==> src/rtl/spi_tx_pkg.sv <==
`default_nettype none
// ============================================================================
//  Module      : spi_tx_pkg
//  Description : Shared types and constants for the counter SPI transmitter.
//  Revision    : 1.0  initial release
// ============================================================================
package spi_tx_pkg;

    // Frame length matches the width of the upstream 0-9999 counter output
    localparam int FRAME_BITS = 16;

    typedef enum logic [2:0] {
        IDLE  = 3'd0,
        SETUP = 3'd1,
        SHIFT = 3'd2,
        HOLD  = 3'd3,
        GAP   = 3'd4
    } spi_tx_state_e;

endpackage
`default_nettype wire

==> src/rtl/count_spi_tx_if.sv <==
`default_nettype none
// ============================================================================
//  Module      : count_spi_tx_if
//  Description : Request/status handshake plus SPI pins of the transmitter.
//  Revision    : 1.0  initial release
// ============================================================================
interface count_spi_tx_if
    import spi_tx_pkg::*;
#(
    parameter int DATA_W = FRAME_BITS
) ();

    logic [DATA_W-1:0] count_in;
    logic              tx_start;
    logic              busy;
    logic              done;
    logic              sclk;
    logic              mosi;
    logic              cs_n;

    // Requesting side: supplies the value and the start strobe
    modport master (
        output count_in,
        output tx_start,
        input  busy,
        input  done,
        input  sclk,
        input  mosi,
        input  cs_n
    );

    // Transmitter side
    modport slave (
        input  count_in,
        input  tx_start,
        output busy,
        output done,
        output sclk,
        output mosi,
        output cs_n
    );

endinterface
`default_nettype wire

==> src/rtl/spi_half_timer.sv <==
`default_nettype none
// ============================================================================
//  Module      : spi_half_timer
//  Description : CLK_DIV-cycle down-counter with load/enable; pulses o_expire
//                on the last cycle of every CLK_DIV-cycle phase.
//  Revision    : 1.0  initial release
// ============================================================================
module spi_half_timer #(
    parameter int CLK_DIV = 4
) (
    input  wire logic clk,
    input  wire logic reset,
    input  wire logic i_load,
    input  wire logic i_en,
    output logic      o_expire
);

    localparam int               CNT_W    = (CLK_DIV > 1) ? $clog2(CLK_DIV) : 1;
    localparam logic [CNT_W-1:0] c_RELOAD = CNT_W'(CLK_DIV - 1);

    logic [CNT_W-1:0] r_cnt;

    // Down-count while enabled; reload on expiry so phases run back to back
    always_ff @(posedge clk) begin
        if (reset) begin
            r_cnt <= '0;
        end else if (i_load) begin
            r_cnt <= c_RELOAD;
        end else if (i_en) begin
            if (r_cnt == '0) begin
                r_cnt <= c_RELOAD;
            end else begin
                r_cnt <= r_cnt - 1'b1;
            end
        end
    end

    assign o_expire = i_en && !i_load && (r_cnt == '0);

endmodule
`default_nettype wire

==> src/rtl/count_spi_tx.sv <==
`default_nettype none
// ============================================================================
//  Module      : count_spi_tx
//  Description : SPI mode-0 transmit-only master that sends one DATA_W-bit
//                counter value per frame, MSB first, with a guaranteed
//                chip-select-high gap between frames.
//  Revision    : 1.0  initial release
// ============================================================================
module count_spi_tx
    import spi_tx_pkg::*;
#(
    parameter int CLK_DIV = 4,
    parameter int DATA_W  = FRAME_BITS
) (
    input  wire logic     clk,
    input  wire logic     reset,
    count_spi_tx_if.slave bus
);

    localparam int               BIT_W      = (DATA_W > 1) ? $clog2(DATA_W) : 1;
    localparam logic [BIT_W-1:0] c_BIT_LAST = BIT_W'(DATA_W - 1);

    spi_tx_state_e     r_state;
    spi_tx_state_e     w_state_nxt;

    logic              w_accept;
    logic              w_timer_en;
    logic              w_expire;

    logic [DATA_W-1:0] r_shift;
    logic [DATA_W-1:0] w_shift_nxt;
    logic [BIT_W-1:0]  r_bit_cnt;
    logic [BIT_W-1:0]  w_bit_cnt_nxt;
    logic              r_last;
    logic              w_last_nxt;
    logic              r_sclk;
    logic              w_sclk_nxt;
    logic              r_mosi;
    logic              w_mosi_nxt;
    logic              r_cs_n;
    logic              w_cs_n_nxt;
    logic              r_done;
    logic              w_done_nxt;
    logic              r_busy;

    assign w_accept   = (r_state == IDLE) && bus.tx_start;
    assign w_timer_en = (r_state != IDLE);

    // One timer paces SETUP, every SCLK half-period, HOLD and GAP
    spi_half_timer #(
        .CLK_DIV (CLK_DIV)
    ) u_half_timer (
        .clk      (clk),
        .reset    (reset),
        .i_load   (w_accept),
        .i_en     (w_timer_en),
        .o_expire (w_expire)
    );

    // State register
    always_ff @(posedge clk) begin
        if (reset) begin
            r_state <= IDLE;
        end else begin
            r_state <= w_state_nxt;
        end
    end

    // Next-state logic; SHIFT ends after the low phase following the last falling edge
    always_comb begin
        w_state_nxt = r_state;
        unique case (r_state)
            IDLE:    if (bus.tx_start)                   w_state_nxt = SETUP;
            SETUP:   if (w_expire)                       w_state_nxt = SHIFT;
            SHIFT:   if (w_expire && !r_sclk && r_last)  w_state_nxt = HOLD;
            HOLD:    if (w_expire)                       w_state_nxt = GAP;
            GAP:     if (w_expire)                       w_state_nxt = IDLE;
            default:                                     w_state_nxt = IDLE;
        endcase
    end

    // Next values of the registered outputs and datapath
    always_comb begin
        w_shift_nxt   = r_shift;
        w_bit_cnt_nxt = r_bit_cnt;
        w_last_nxt    = r_last;
        w_sclk_nxt    = r_sclk;
        w_mosi_nxt    = r_mosi;
        w_cs_n_nxt    = r_cs_n;
        w_done_nxt    = 1'b0;
        unique case (r_state)
            IDLE: begin
                if (bus.tx_start) begin
                    w_shift_nxt   = bus.count_in;
                    w_mosi_nxt    = bus.count_in[DATA_W-1];
                    w_cs_n_nxt    = 1'b0;
                    w_bit_cnt_nxt = '0;
                    w_last_nxt    = 1'b0;
                end
            end
            SETUP: begin
                if (w_expire) begin
                    w_sclk_nxt = 1'b1;
                end
            end
            SHIFT: begin
                if (w_expire) begin
                    if (r_sclk) begin
                        // Falling edge: present the next bit and count it
                        w_sclk_nxt  = 1'b0;
                        w_shift_nxt = {r_shift[DATA_W-2:0], 1'b0};
                        w_mosi_nxt  = r_shift[DATA_W-2];
                        if (r_bit_cnt == c_BIT_LAST) begin
                            w_bit_cnt_nxt = '0;
                            w_last_nxt    = 1'b1;
                        end else begin
                            w_bit_cnt_nxt = r_bit_cnt + 1'b1;
                        end
                    end else if (!r_last) begin
                        w_sclk_nxt = 1'b1;
                    end
                end
            end
            HOLD: begin
                if (w_expire) begin
                    w_cs_n_nxt = 1'b1;
                    w_mosi_nxt = 1'b0;
                    w_done_nxt = 1'b1;
                    w_last_nxt = 1'b0;
                end
            end
            GAP: begin
                w_done_nxt = 1'b0;
            end
            default: begin
                w_done_nxt = 1'b0;
            end
        endcase
    end

    // Output and datapath registers; reset aborts any frame without a done pulse
    always_ff @(posedge clk) begin
        if (reset) begin
            r_shift   <= '0;
            r_bit_cnt <= '0;
            r_last    <= 1'b0;
            r_sclk    <= 1'b0;
            r_mosi    <= 1'b0;
            r_cs_n    <= 1'b1;
            r_done    <= 1'b0;
            r_busy    <= 1'b0;
        end else begin
            r_shift   <= w_shift_nxt;
            r_bit_cnt <= w_bit_cnt_nxt;
            r_last    <= w_last_nxt;
            r_sclk    <= w_sclk_nxt;
            r_mosi    <= w_mosi_nxt;
            r_cs_n    <= w_cs_n_nxt;
            r_done    <= w_done_nxt;
            r_busy    <= (w_state_nxt != IDLE);
        end
    end

    assign bus.sclk = r_sclk;
    assign bus.mosi = r_mosi;
    assign bus.cs_n = r_cs_n;
    assign bus.done = r_done;
    assign bus.busy = r_busy;

endmodule
`default_nettype wire

==> src/flat_wrapper.sv <==
// flat-port wrapper written by rule: the top's interface ports become plain ports
module count_spi_tx_flat import spi_tx_pkg::*;
#(
    parameter int CLK_DIV = 4,
    parameter int DATA_W  = FRAME_BITS
)
  (clk, reset, bus_count_in, bus_tx_start, bus_busy, bus_done, bus_sclk, bus_mosi, bus_cs_n);
  count_spi_tx_if #(.DATA_W(DATA_W)) bus_i ();
  input  wire logic clk;
  input  wire logic reset;
  input wire logic [$bits(bus_i.count_in)-1:0] bus_count_in;
  input wire logic [$bits(bus_i.tx_start)-1:0] bus_tx_start;
  output wire logic [$bits(bus_i.busy)-1:0] bus_busy;
  output wire logic [$bits(bus_i.done)-1:0] bus_done;
  output wire logic [$bits(bus_i.sclk)-1:0] bus_sclk;
  output wire logic [$bits(bus_i.mosi)-1:0] bus_mosi;
  output wire logic [$bits(bus_i.cs_n)-1:0] bus_cs_n;
  assign bus_i.count_in = bus_count_in;
  assign bus_i.tx_start = bus_tx_start;
  assign bus_busy = bus_i.busy;
  assign bus_done = bus_i.done;
  assign bus_sclk = bus_i.sclk;
  assign bus_mosi = bus_i.mosi;
  assign bus_cs_n = bus_i.cs_n;
  count_spi_tx #(.CLK_DIV(CLK_DIV), .DATA_W(DATA_W)) u_core (.clk(clk), .reset(reset), .bus(bus_i));
endmodule
==> config.mk <==
export PLATFORM = asap7
export DESIGN_NAME = count_spi_tx_flat
export DESIGN_NICKNAME = d
export VERILOG_FILES = /design/src/rtl/spi_tx_pkg.sv /design/src/rtl/count_spi_tx_if.sv /design/src/rtl/spi_half_timer.sv /design/src/rtl/count_spi_tx.sv /design/src/flat_wrapper.sv
export SDC_FILE = /design/constraint.sdc
export NUM_CORES = 1
export LEC_CHECK = 0
export ABC_CLOCK_PERIOD_IN_PS = 330
export BUFFER_PORTS_ARGS = -buffer_cell BUFx2_ASAP7_75t_R
export CORE_MARGIN = 2
export CORE_UTILIZATION = 57
export CORNER = TC
export DETAILED_ROUTE_END_ITERATION = 16
export PLACE_DENSITY = 0.8
export SETUP_SLACK_MARGIN = 10.0
export SYNTH_ARGS = -nofsm -noshare
export SYNTH_HDL_FRONTEND = slang
export SYNTH_SLANG_ARGS = --single-unit
==> constraint.sdc <==
# times in ps, capacitances in fF
create_clock -name clk -period 330 [get_ports clk]
set_clock_uncertainty 5 [all_clocks]
set_input_delay 16.5 -clock clk [delete_from_list [all_inputs] [get_ports clk]]
set_output_delay 16.5 -clock clk [all_outputs]
set_load 2 [all_outputs]
# Word level (Yosys, flattened, before mapping)
# Index checks and enable logic that the tools add are counted.
# word_totals
regBits	30
input_bits	19
word_cells	81
# classes
addsub	2
eq_ne	11
n_mux	35
bitwise_logic	1
n_reduce_logical	22
# ops
op	n
2-to-1 mux 15 bit	3
case mux 15 bit (2 select lines)	1
2-to-1 mux 4 bit	4
2-to-1 mux 3 bit	5
case mux 3 bit (5 select lines)	1
2-to-1 mux 1 bit	13
inequality test 2 x 1 -> 1 bit (second input constant)	5
nonzero test 3 bit	3
case mux 4 bit (2 select lines)	1
nonzero test 2 bit	4
equality test 3 x 2 -> 1 bit (second input constant)	2
2-to-1 mux 2 bit	3
case mux 1 bit (3 select lines)	2
AND reduction 3 bit	2
AND reduction 6 bit	1
logical AND 1 bit	5
AND reduction 5 bit	1
adder 4 x 1 -> 4 bit (second input constant)	1
equality test 4 bit (second input constant)	1
case mux 1 bit (2 select lines)	2
AND reduction 4 bit	1
equality test 3 x 1 -> 1 bit (second input constant)	1
equality test 3 bit (second input constant)	1
zero test 3 bit	1
6 further kinds	7

# Depth between registers and ports, before layout
# Gate-level depths: netlist (run 1).
# logic_depth
ltp_word	10
ltp_mapped	7

# By module
# From an unflattened synthesis (run 1), not the netlist that was laid out.
# unflattened
cells_unflattened	207
area_unflattened_um2	25.019
# modules_own_cells
module	instances	cells_per_inst	area_each_um2	seq_area_each_um2
count_spi_tx	1	197	23.576	8.165
spi_half_timer	1	10	1.443	0.583

# Worst setup path before layout (run 1)
# No wires, ideal clock.
# synth_timing
path_type	flip-flop to flip-flop
from	reg u_core.r_state[1]
to	reg u_core.r_bit_cnt[1]
setup_time_ps	20.5
arrival_time_ps	221.0
path_slack_ps	83.5
path_stages_with_launch	8
path_buffers	3
synth_period_minus_slack_ps	246.5
path_cell_list	DFFHQNx1 > BUFx6f > OR2x2 > AO221x1 > BUFx6f > BUFx6f > OAI21x1 > AND4x2
# synth_between
elab_chain_cells	7
# synth_lines
item	line	source
from (decl)	count_spi_tx.sv:23	spi_tx_state_e r_state;
from (signal assigned)	count_spi_tx.sv:65	r_state <= w_state_nxt;
zero test 3 bit	count_spi_tx.sv:46, count_spi_tx.sv:91	
logical AND 1 bit	count_spi_tx.sv:46	assign w_accept = (r_state == IDLE) && bus.tx_start;
zero test 1 bit	spi_half_timer.sv:38	assign o_expire = i_en && !i_load && (r_cnt == '0);
logical AND 1 bit (2 in a row)	spi_half_timer.sv:38	
inequality test 2 x 1 -> 1 bit (no source line)	-	
AND reduction 4 bit (no source line)	-	
to (signal assigned)	count_spi_tx.sv:154	r_bit_cnt <= w_bit_cnt_nxt;
to (decl)	count_spi_tx.sv:32	logic [BIT_W-1:0] r_bit_cnt;
# Parallel ways exist; a longest one is shown, timed or not.
# A chain may end at the register's enable or synchronous reset.

# Worst setup path after layout (run 1)
# layout_timing
from	reg u_core.u_half_timer.r_cnt[0]
to	reg u_core.r_shift[8]
# layout_between
elab_chain_cells	4
# layout_lines
item	line	source
from (decl)	spi_half_timer.sv:21	logic [CNT_W-1:0] r_cnt;
from (signal assigned)	spi_half_timer.sv:28	r_cnt <= c_RELOAD;
from (signal assigned)	spi_half_timer.sv:31	r_cnt <= c_RELOAD;
from (signal assigned)	spi_half_timer.sv:33	r_cnt <= r_cnt - 1'b1;
zero test 2 bit	spi_half_timer.sv:38	
logical AND 1 bit	spi_half_timer.sv:38	
inequality test 2 x 1 -> 1 bit (no source line)	-	
AND reduction 4 bit (no source line)	-	
to (signal assigned)	count_spi_tx.sv:153	r_shift <= w_shift_nxt;
to (decl)	count_spi_tx.sv:30	logic [DATA_W-1:0] r_shift;
# No other way between the ends.

==> metrics.txt, run 1 <==
Cell Rows 23; classification of the worst-slack hold path in2reg; pin count of the biggest net entering global routing 24; detailed placer's ending HPWL 331.4 um; maximum vdd ir drop 3.450 mV; number of sinks driven by the clock tree 30; number of nets produced by synthesis 212; share of cells above drive strength 1 40.00%; final-report setup violation count 0; Via Count 1744; Clock transition at path regs 27 ps; Diodes inserted 0; highest-count cells in the layout ignoring fill and taps 35 x BUFx2_ASAP7_75t_R, 30 x DFFHQNx1_ASAP7_75t_R, 28 x INVx1_ASAP7_75t_R, 18 x NAND2x1_ASAP7_75t_R, 17 x OA21x2_ASAP7_75t_R; type of element capturing the critical path register; clock insertion delay at the later pin of the skew report 50 ps; DR vias/cell 6.556; die outline height 10.44 um; CTS max path bufs 2; core area 39.57 um2; Max FO, Critical Path 18; total track usage 5.135%; count of H-tree levels built during CTS 2; placed insts 252; drt first-iter violations 32; CP peak stage delay 80 ps; Routability Congestion 0.5078; mean post-synth cell area 0.1225 um2; chip width 10.44 um; distinct cell type count of the synthesized netlist 27; final hold viol count 0; remaining global-route overflow 0; global-route wire length before repair 734 um; number of top-level design ports 24; clock tree from TritonCTS built; WS Path Type reg2reg; static leakage power 0.02177 uW; non-filler cells in the finished layout 266; total number of yosys warnings 1; total wirelength of the detailed-routed design 454 um; CP most frequent cell NAND2x1_ASAP7_75t_R; root buffer cell BUFx2_ASAP7_75t_R; Worst Setup Slack, final 36.43 ps; data arrival time of the critical path 335 ps; relative slew slack 56.38%; pre-CTS WS 44.00 ps; cell area after synthesis 23.65 um2; hold path depth 4; gate count of the mapped netlist 193; pins over their slew limit 0; unrepaired setup endpoints after global routing no; Max Cap Violations 0; CP startpoint kind register; area enclosed by the die boundary 109.0 um2; fraction of the cycle the final worst path needs 88.96%; Post-route DRC 0; slowest stage cell, crit path AO221x1_ASAP7_75t_R; power per cell area 10610 nW/um2; count of antenna-violating nets left after detailed routing 0; post-synthesis sequential area ratio 36.99%; drt first pass iters 2; initial cell density of the core 59.76%; total of buffers placed on input and output ports 23; Max Clk Rate 3.406 GHz; most common cell after layout, fill and taps aside BUFx2_ASAP7_75t_R; cts bufs inserted 5; Worst Path Required 371 ps; Routed wire per std cell 1.707 um; setup TNS after final layout 0 ps; via count of the first global-routing pass 1627; list of cells traversed by the critical path NAND2x1 > AO221x1 > BUFx6f > NAND2x1 > OA211x2; path depth of the worst reg2reg path 5; transition time of the tightest slew-check pin 139.6 ps; number of nets in the final layout 238; count of state elements after synthesis 30; minimum period implied by the final worst setup slack 293.6 ps; run status completed; fill cell total of the finished layout 202; area added between synthesis and finish 13.81%
==> layer usage <==
layer / track usage [%] / up-vias / wire, um
M1: - / 716 / -
M2: 10.53 / 911 / 168
M3: 10.15 / 95 / 221
M4: 2.114 / 22 / 40
M5: 2.250 / 0 / 23
M6: 0 / 0 / 0
M7: 0 / - / 0
==> kinds of logic (layout without fill, tap and decap cells) <==
kind of cell    count (synthesis)  in the layout  synth area share [%]
compound gates                 65             65                 30.09
buf+inv                        43             70                 11.28
simple gates                   55             55                 21.64
flops                          30             30                 36.99
==> worst paths after layout <==
path                                              from                                   endpoint  slack [ps]
max          u_core.u_half_timer.r_cnt[0]$_SDFFE_PP0P_             u_core.r_shift[8]$_SDFFE_PP0P_          36
min                                              reset  u_core.u_half_timer.r_cnt[0]$_SDFFE_PP0P_           9
max reg2reg  u_core.u_half_timer.r_cnt[0]$_SDFFE_PP0P_             u_core.r_shift[8]$_SDFFE_PP0P_          36
min reg2reg               u_core.bus.cs_n$_SDFFE_PP1P_               u_core.bus.cs_n$_SDFFE_PP1P_          46
==> cells in the mapped netlist (all sizes together) <==
library cell | instances | area share (%)
AND3 | 5 | 1.8
AOI21 | 3 | 1.5
INV | 28 | 5.2
BUF | 15 | 6.1
NOR2 | 4 | 1.7
OAI21 | 5 | 2.5
DFFHQN | 30 | 37
AO221 | 1 | 0.62
AOI211 | 2 | 1.5
OA211 | 16 | 7.9
AND2 | 5 | 1.8
AO21 | 16 | 5.9
NAND2 | 18 | 6.7
OR2 | 5 | 1.8
OR4 | 6 | 2.6
AND4 | 5 | 2.3
OA21 | 17 | 7.3
AO32 | 1 | 0.49
AO22 | 1 | 0.55
OR3 | 5 | 1.8
OAI22 | 1 | 0.62
OR5 | 2 | 0.99
AOI22 | 2 | 1.2
==> stage by stage <==
step	hold WS [ps]	cell area [um2]	utilization (%)	total power [uW]
2_1_floorplan	32.59	23.65	-	208.2
3_3_place_gp	41.27	25.72	65.00	214.1
3_5_place_dp	41.02	25.72	65.00	215.9
4_1_cts	0.4113	26.77	67.65	285.6
5_1_grt	6.304	26.91	68.02	295.0
6_report	8.559	26.91	68.02	285.6
==> power by group <==
group	leakage (uW)	internal, uW	switching (uW)
clock	0.000853	36.4	36.1
combinational	0.0142	38.4	40.1
sequential	0.00674	124	10.2
==> final cells by class <==
class                   instances  area [um2]  area share, %
inverters                      28       1.225          4.550
well taps                      46       1.341          4.984
flip-flops and latches         30       8.748          32.50
clock buffers                   8      0.7582          2.817
multi-input cells             120       12.23          45.45
repair buffers                 34       2.610          9.697
==> critical path, delay by kind of cell, from the launching register on <==
family	cells	cell delay (ps)
AND/OR/NAND/NOR	2	49
AO/OA/AOI/OAI	2	117
flip-flops	1	72
buffers and inverters	1	44
==> sequential cells by signal (all words and copies together), names as in the netlist <==
signal	flops
u_core.bus.busy	1
u_core.bus.cs_n	1
u_core.bus.done	1
u_core.bus.mosi	1
u_core.bus.sclk	1
u_core.r_bit_cnt	4
u_core.r_last	1
u_core.r_shift	15
u_core.r_state	3
u_core.u_half_timer.r_cnt	2
==> what timing repair did <==
item | in CTS | in global routing
setup buffers | 0 | 0
gates resized for setup | 0 | 0
endpoints found under the hold margin | 7 | 2
hold buffers | 4 | 2
No activity file was read; power rests on OpenSTA's default activity.
==> run 2, diff against run 1 <==
Settings changed: CORE_MARGIN 2 to 0.5.
==> run 2 against run 1 <==
  * Maximum frequency shrank 3.8%
  * Setup slack lost 12 ps
  * Worst hold slack gained 0.052 ps
  * Sequential share of layout area grew 0.70 points
  * Sequential power is essentially flat
  * Via count shrank 0.46%
  * First-iteration DRC count shrank 6.3%
  * Clock power shrank 24%
  * Register-to-register slack lost 12 ps
  * Critical endpoint is now u_core.r_bit_cnt[1]$_SDFFE_PP0P_
  * Highest routed layer unchanged
==> metrics.txt, run 2 (synthesis results as in run 1) <==
count of H-tree levels built during CTS 2; data arrival time of the critical path 336 ps; number of nets in the final layout 234; reg-to-reg setup timing slack 25 ps; final hold viol count 0; Routed wire per std cell 1.548 um; CP startpoint kind register; list of cells traversed by the critical path INVx1 > AO221x1 > BUFx6f > OR2x2 > AND4x2; critical path buffer and inverter count 2; hold path depth 3; Post-route DRC 0; maximum vdd ir drop 3.304 mV; Largest register FFs 15; count of antenna-violating nets left after detailed routing 0; remaining global-route overflow 0; number of buffers inserted to repair setup after CTS 0; drt first-iter violations 30; cts bufs inserted 5; global-route wire length before repair 671 um; DR vias/cell 6.651; clock tree from TritonCTS built; Worst Path Required 361 ps; combinational cell fraction of total power 28.6%; registers with the most flip-flops u_core.r_shift (15), u_core.r_bit_cnt (4), u_core.r_state (3); WS Path Type reg2reg; Cell Rows 23; Critical R2R Capture u_core.r_bit_cnt[1]$_SDFFE_PP0P_; chip width 7.441 um; static leakage power 0.02096 uW; fraction of the cycle the final worst path needs 92.46%; Most flops, register u_core.r_shift; Reg area 8.748 um2; Max Cap Violations 0; CP peak stage delay 88 ps; path depth of the worst reg2reg path 5; start point of the worst hold path bus_tx_start; area of combinational cells with multiple inputs 12.23 um2; via count of the first global-routing pass 1687; classification of the worst-slack hold path in2reg; initial cell density of the core 59.76%; unrepaired setup endpoints after global routing no; total of buffers placed on input and output ports 23; slowest stage cell, crit path DFFHQNx1_ASAP7_75t_R; Worst Hold Path EP u_core.r_bit_cnt[1]$_SDFFE_PP0P_; minimum period implied by the final worst setup slack 305.1 ps; run status completed; pin count of the biggest net entering global routing 35; Clock transition at path regs 27 ps; total track usage 9.187%; pins over their slew limit 0; detailed placer's ending HPWL 275.8 um; clock insertion delay at the later pin of the skew report 49 ps; relative slew slack 57.98%; total wirelength of the detailed-routed design 404 um; total of hold buffers inserted after clock tree synthesis 2; Max Clk Rate 3.277 GHz; Internal Pwr Total 182.8 uW; Diodes inserted 0; Routability Congestion 0.4868; number of sinks driven by the clock tree 30; Sw Share 31.22%; type of element capturing the critical path register; family with the most delay on the worst path flip-flops; area added between synthesis and finish 11.40%; fill cell total of the finished layout 225; share of power burned in the clock network 20.6%; share of cells above drive strength 1 38.60%; setup TNS after final layout 0 ps; Reg2Reg Launch Point u_core.r_state[1]$_SDFF_PP0_; area enclosed by the die boundary 55.37 um2; NetSw 83.01 uW; CTS max path bufs 2; overall power of the completed layout 265.9 uW; final-report setup violation count 0; number of top-level design ports 24; drt first pass iters 2; highest-count cells in the layout ignoring fill and taps 34 x BUFx2_ASAP7_75t_R, 30 x DFFHQNx1_ASAP7_75t_R, 28 x INVx1_ASAP7_75t_R, 18 x NAND2x1_ASAP7_75t_R, 17 x OA21x2_ASAP7_75t_R; sequential power share 50.8%; die outline height 7.441 um; power per cell area 10090 nW/um2; root buffer cell BUFx2_ASAP7_75t_R; transition time of the tightest slew-check pin 134.5 ps; Via Count 1736; core area 39.57 um2; Max FO, Critical Path 34; most common cell after layout, fill and taps aside BUFx2_ASAP7_75t_R; post-cts repair resize count 0
==> run 2: cell count changes in the layout (fill, tap and decap cells not counted) <==
cell / change
BUFx3_ASAP7_75t_R: -2
BUFx10_ASAP7_75t_R: -1
BUFx2_ASAP7_75t_R: -1
BUFx4f_ASAP7_75t_R: -1
==> run 2: worst max-delay path by stage <==
stage                                       startpoint                               end  slack (ps)  cells past startpoint
after floorplan           u_core.r_state[1]$_SDFF_PP0_  u_core.r_bit_cnt[1]$_SDFFE_PP0P_          84                      7
after global placement    u_core.r_state[1]$_SDFF_PP0_  u_core.r_bit_cnt[1]$_SDFFE_PP0P_          41                      5
after detailed placement  u_core.r_state[1]$_SDFF_PP0_  u_core.r_bit_cnt[1]$_SDFFE_PP0P_          34                      5
after CTS                 u_core.r_state[1]$_SDFF_PP0_  u_core.r_bit_cnt[1]$_SDFFE_PP0P_          37                      5
after global routing      u_core.r_state[1]$_SDFF_PP0_  u_core.r_bit_cnt[1]$_SDFFE_PP0P_          20                      5
final                     u_core.r_state[1]$_SDFF_PP0_  u_core.r_bit_cnt[1]$_SDFFE_PP0P_          25                      5
==> run 2: worst reg2reg max path, stage delays in order, from the launching register on <==
cell                  delay, ps
DFFHQNx1_ASAP7_75t_R         88
INVx1_ASAP7_75t_R            42
AO221x1_ASAP7_75t_R          46
BUFx6f_ASAP7_75t_R           34
OR2x2_ASAP7_75t_R            45
AND4x2_ASAP7_75t_R           34
==> run 2: through the flow <==
stage	hold WS, ps	std cells	setup slack, ps	cell area [um2]	utilization (%)
after floorplan	32.59	193	83.52	23.65	-
after global placement	41.11	250	41.04	25.54	64.55
after detailed placement	42.06	250	34.30	25.54	64.55
after CTS	0.2558	259	36.98	26.20	66.21
after global routing	4.320	261	19.89	26.35	66.58
final	8.612	261	24.87	26.35	66.58
==> run 2: routing by layer <==
layer | wire, um | track usage [%] | part of all wire, %
M3 | 201 | 19.33 | 50
M4 | 34 | 3.321 | 8.4
M5 | 11 | 2.486 | 2.7
M6 | 0 | 0 | 0
M7 | 0 | 0 | 0
M2 | 157 | 19.44 | 39
==> run 2: layout make-up <==
class | count | area share [%]
clock buffer | 7 | 1.937
tap | 46 | 5.091
sequential | 30 | 33.20
timing repair buffer | 30 | 8.688
inverter | 28 | 4.649
multi-input combinational | 120 | 46.43
==> run 2: power by group through the flow <==
| stage | combinational, uW | sequential, uW | clock [uW] |
|---|---|---|---|
| after detailed placement | 74.2 | 140 | 0 |
| after global routing | 79.2 | 136 | 58.8 |
| final | 75.9 | 135 | 54.8 |
| after global placement | 73.2 | 139 | 0 |
| after floorplan | 71.4 | 137 | 0 |
| after CTS | 75.1 | 135 | 56.0 |
==> run 3, diff against run 2 <==
Settings changed: CORE_UTILIZATION 57 to 58, PLACE_DENSITY 0.8 to 0.81, SYNTH_HIERARCHICAL from default to 1, SYNTH_MINIMUM_KEEP_SIZE from default to 0.
==> run 3 against run 2 <==
  * Synthesized area rose by 5.8%
  * Non-clock buffer count rose by 4
  * Global-route usage rose by 1.5 points
  * Critical path depth rose by 4
  * Sequential share of layout area fell by 2.1 points
  * Critical endpoint is now u_core/bus.cs_n$_SDFFE_PP1P_
  * Largest power group unchanged
  * Highest routed layer unchanged
==> metrics.txt, run 3 <==
Synth top area share 34.97%; root buffer cell BUFx2_ASAP7_75t_R; NetSw 69.27 uW; critical path buffer and inverter count 3; most common flop cell mapped by yosys DFFHQNx1_ASAP7_75t_R; total of buffers placed on input and output ports 23; post-layout util 66.94%; reg-to-reg setup timing slack 18 ps; total wirelength of the detailed-routed design 468 um; pins over their slew limit 0; launching instance or port of the critical path u_core/r_state[1]$_SDFF_PP0_; Diodes inserted 0; minimum period implied by the final worst setup slack 311.5 ps; die outline height 7.567 um; drt first pass iters 4; number of buffers inserted to repair setup after CTS 0; Largest register FFs 15; Max Clk Rate 3.210 GHz; Sw Share 29.14%; Internal Pwr Total 168.4 uW; cell area after synthesis 25.02 um2; sequential power share 51.2%; final hold viol count 0; classification of the worst-slack hold path in2reg; most repeated cell in the gate-level netlist after synthesis AO21x1_ASAP7_75t_R; path depth of the worst reg2reg path 9; Worst Hold Path EP u_core/bus.mosi$_SDFFE_PP0P_; core area 41.99 um2; hold slack final 7.517 ps; remaining global-route overflow 0; Critical R2R Capture u_core/bus.cs_n$_SDFFE_PP1P_; final-report setup violation count 0; chip width 7.567 um; proportion of synthesized flip-flops having asynchronous set or reset 0%; distinct cell type count of the synthesized netlist 30; CP most frequent cell AND2x2_ASAP7_75t_R; overall power of the completed layout 237.7 uW; Post-synth top cells 31 x AO21x1_ASAP7_75t_R, 30 x DFFHQNx1_ASAP7_75t_R, 30 x INVx1_ASAP7_75t_R, 18 x AND4x1_ASAP7_75t_R, 15 x OA211x2_ASAP7_75t_R; clock insertion delay at the later pin of the skew report 50 ps; fraction of the cycle the final worst path needs 94.40%; unrepaired setup endpoints after global routing no; list of cells traversed by the critical path AND2x4 > AND2x2 > INVx1 > AND3x1 > BUFx3 > INVx3 > OR4x1 > AND2x2 > OAI21x1; family with the most delay on the worst path simple AND/OR/NAND/NOR gates; hold path depth 4; Cell Rows 24; pre-CTS WS 21.48 ps; run status completed; total track usage 10.73%; CP startpoint kind register; number of top-level design ports 24; Via Count 1952; Max Cap Violations 0; Most flops, register u_core/r_shift; start point of the worst hold path bus_count_in[15]; count of state elements after synthesis 30; pin count of the biggest net entering global routing 27; slowest stage cell, crit path DFFHQNx1_ASAP7_75t_R; count of H-tree levels built during CTS 2; Max FO, Critical Path 8; relative slew slack 64.07%; Reg2Reg Launch Point u_core/r_state[1]$_SDFF_PP0_; WS Path Type reg2reg; initial cell density of the core 59.58%; Post-route DRC 0; detailed placer's ending HPWL 321.7 um; Worst Setup Slack, final 18.49 ps; maximum vdd ir drop 1.747 mV; type of element capturing the critical path register; number of nets in the final layout 250; Routability Congestion 0.4792; post-cts repair resize count 0; area enclosed by the die boundary 57.26 um2; area of combinational cells with multiple inputs 13.19 um2; Worst Path Required 362 ps; drt first-iter violations 57; CTS max path bufs 2; via count of the first global-routing pass 1853; CP peak stage delay 71 ps; area added between synthesis and finish 12.36%; fill cell total of the finished layout 236; Routed wire per std cell 1.671 um; Reg area 8.748 um2; share of cells above drive strength 1 34.05%; most common cell after layout, fill and taps aside BUFx2_ASAP7_75t_R; data arrival time of the critical path 344 ps; transition time of the tightest slew-check pin 115.0 ps; number of nets produced by synthesis 226; registers with the most flip-flops u_core/r_shift (15), u_core/r_bit_cnt (4), u_core/r_state (3); final std cell area, no fill 28.11 um2; count of antenna-violating nets left after detailed routing 0; instance area at placement 27.31 um2; clock tree from TritonCTS built; most area-consuming cells after synthesis DFFHQNx1_ASAP7_75t_R 35%, AO21x1_ASAP7_75t_R 11%, AND4x1_ASAP7_75t_R 7.3%; global-route wire length before repair 778 um; gate count of the mapped netlist 207; mean post-synth cell area 0.1209 um2; total number of yosys warnings 34; power per cell area 8456 nW/um2; static leakage power 0.02344 uW; number of sinks driven by the clock tree 30; share of power burned in the clock network 24.8%; post-synthesis sequential area ratio 34.97%; DR vias/cell 6.971; cts bufs inserted 5; combinational cell fraction of total power 24.0%; Clock transition at path regs 30 ps; library cell occupying the most area in the post-synthesis netlist DFFHQNx1_ASAP7_75t_R; highest-count cells in the layout ignoring fill and taps 33 x BUFx2_ASAP7_75t_R, 31 x AO21x1_ASAP7_75t_R, 30 x DFFHQNx1_ASAP7_75t_R, 29 x INVx1_ASAP7_75t_R, 18 x AND4x1_ASAP7_75t_R
==> run 3: cell types whose count changed after synthesis, moves of 3 or more <==
| cell | previous run | this run |
|---|---|---|
| AND5x1_ASAP7_75t_R | 0 | 3 |
| BUFx2_ASAP7_75t_R | 7 | 10 |
| OAI21x1_ASAP7_75t_R | 5 | 2 |
| INVx2_ASAP7_75t_R | 0 | 3 |
| OR3x1_ASAP7_75t_R | 5 | 8 |
| OA21x2_ASAP7_75t_R | 17 | 6 |
| AND4x1_ASAP7_75t_R | 3 | 18 |
| OR4x1_ASAP7_75t_R | 6 | 3 |
| AO21x1_ASAP7_75t_R | 16 | 31 |
| NAND2x1_ASAP7_75t_R | 18 | 5 |
| AND3x1_ASAP7_75t_R | 5 | 8 |
| NOR2x1_ASAP7_75t_R | 3 | 7 |
| OR2x2_ASAP7_75t_R | 5 | 0 |
==> run 3: power by group through the flow <==
stage	Combinational, uW	Sequential, uW	Clock, uW
after floorplan	50.1	126	0
after global placement	54.8	126	0
after detailed placement	55.8	126	0
after CTS	56.4	122	59.8
after global routing	59.1	122	62.9
final	57.0	122	59.0
==> run 3: cells by family (layout without fill, tap and decap cells) <==
group,after synthesis,in the layout,share of synthesized area [%]
buf+inv,51,76,12.53
simple gates,60,60,23.83
xor+xnor,3,3,1.981
flops,30,30,34.97
compound gates,63,63,26.69
==> run 3: what timing repair did <==
| action | in CTS | in global routing |
|---|---|---|
| hold endpoints to repair | 6 | 1 |
| hold buffers | 2 | 1 |
| setup endpoints to repair | 0 | 0 |
==> run 3: worst max-delay path by stage <==
stage,endpoint,slack (ps),depth (start not counted)
after CTS,u_core/bus.cs_n$_SDFFE_PP1P_,20,9
final,u_core/bus.cs_n$_SDFFE_PP1P_,18,9
after global placement,u_core/bus.cs_n$_SDFFE_PP1P_,25,9
after global routing,u_core/bus.cs_n$_SDFFE_PP1P_,11,9
after detailed placement,u_core/bus.cs_n$_SDFFE_PP1P_,21,9
after floorplan,u_core/r_shift[7]$_SDFFE_PP0P_,-29,11
==> run 3: cell type report <==
cell class / count / area share [%]
Clock inverter: 1 / 0.2593
Clock buffer: 7 / 1.815
Sequential cell: 30 / 31.12
Multi-Input combinational cell: 126 / 46.94
Timing Repair Buffer: 34 / 9.232
Inverter: 34 / 5.654
Tap cell: 48 / 4.979
==> run 3: through the flow <==
step / instances / setup TNS [ps]
floorplan: 207 / -340.6
global placement: 269 / 0
detailed placement: 269 / 0
CTS: 279 / 0
global route: 280 / 0
finish: 280 / 0
==> run 3: routing by layer <==
layer,routed length (um),GRT usage [%]
M3,248,22.88
M6,0,0
M5,12,3.051
M4,34,3.050
M2,173,22.79
M7,0,0
==> run 3: worst register-to-register path: stages (launching register included) <==
cell and delay [ps]:
DFFHQNx1_ASAP7_75t_R 71, AND2x4_ASAP7_75t_R 32, AND2x2_ASAP7_75t_R 25, INVx1_ASAP7_75t_R 11
AND3x1_ASAP7_75t_R 30, BUFx3_ASAP7_75t_R 29, INVx3_ASAP7_75t_R 12, OR4x1_ASAP7_75t_R 47
AND2x2_ASAP7_75t_R 29, OAI21x1_ASAP7_75t_R 8
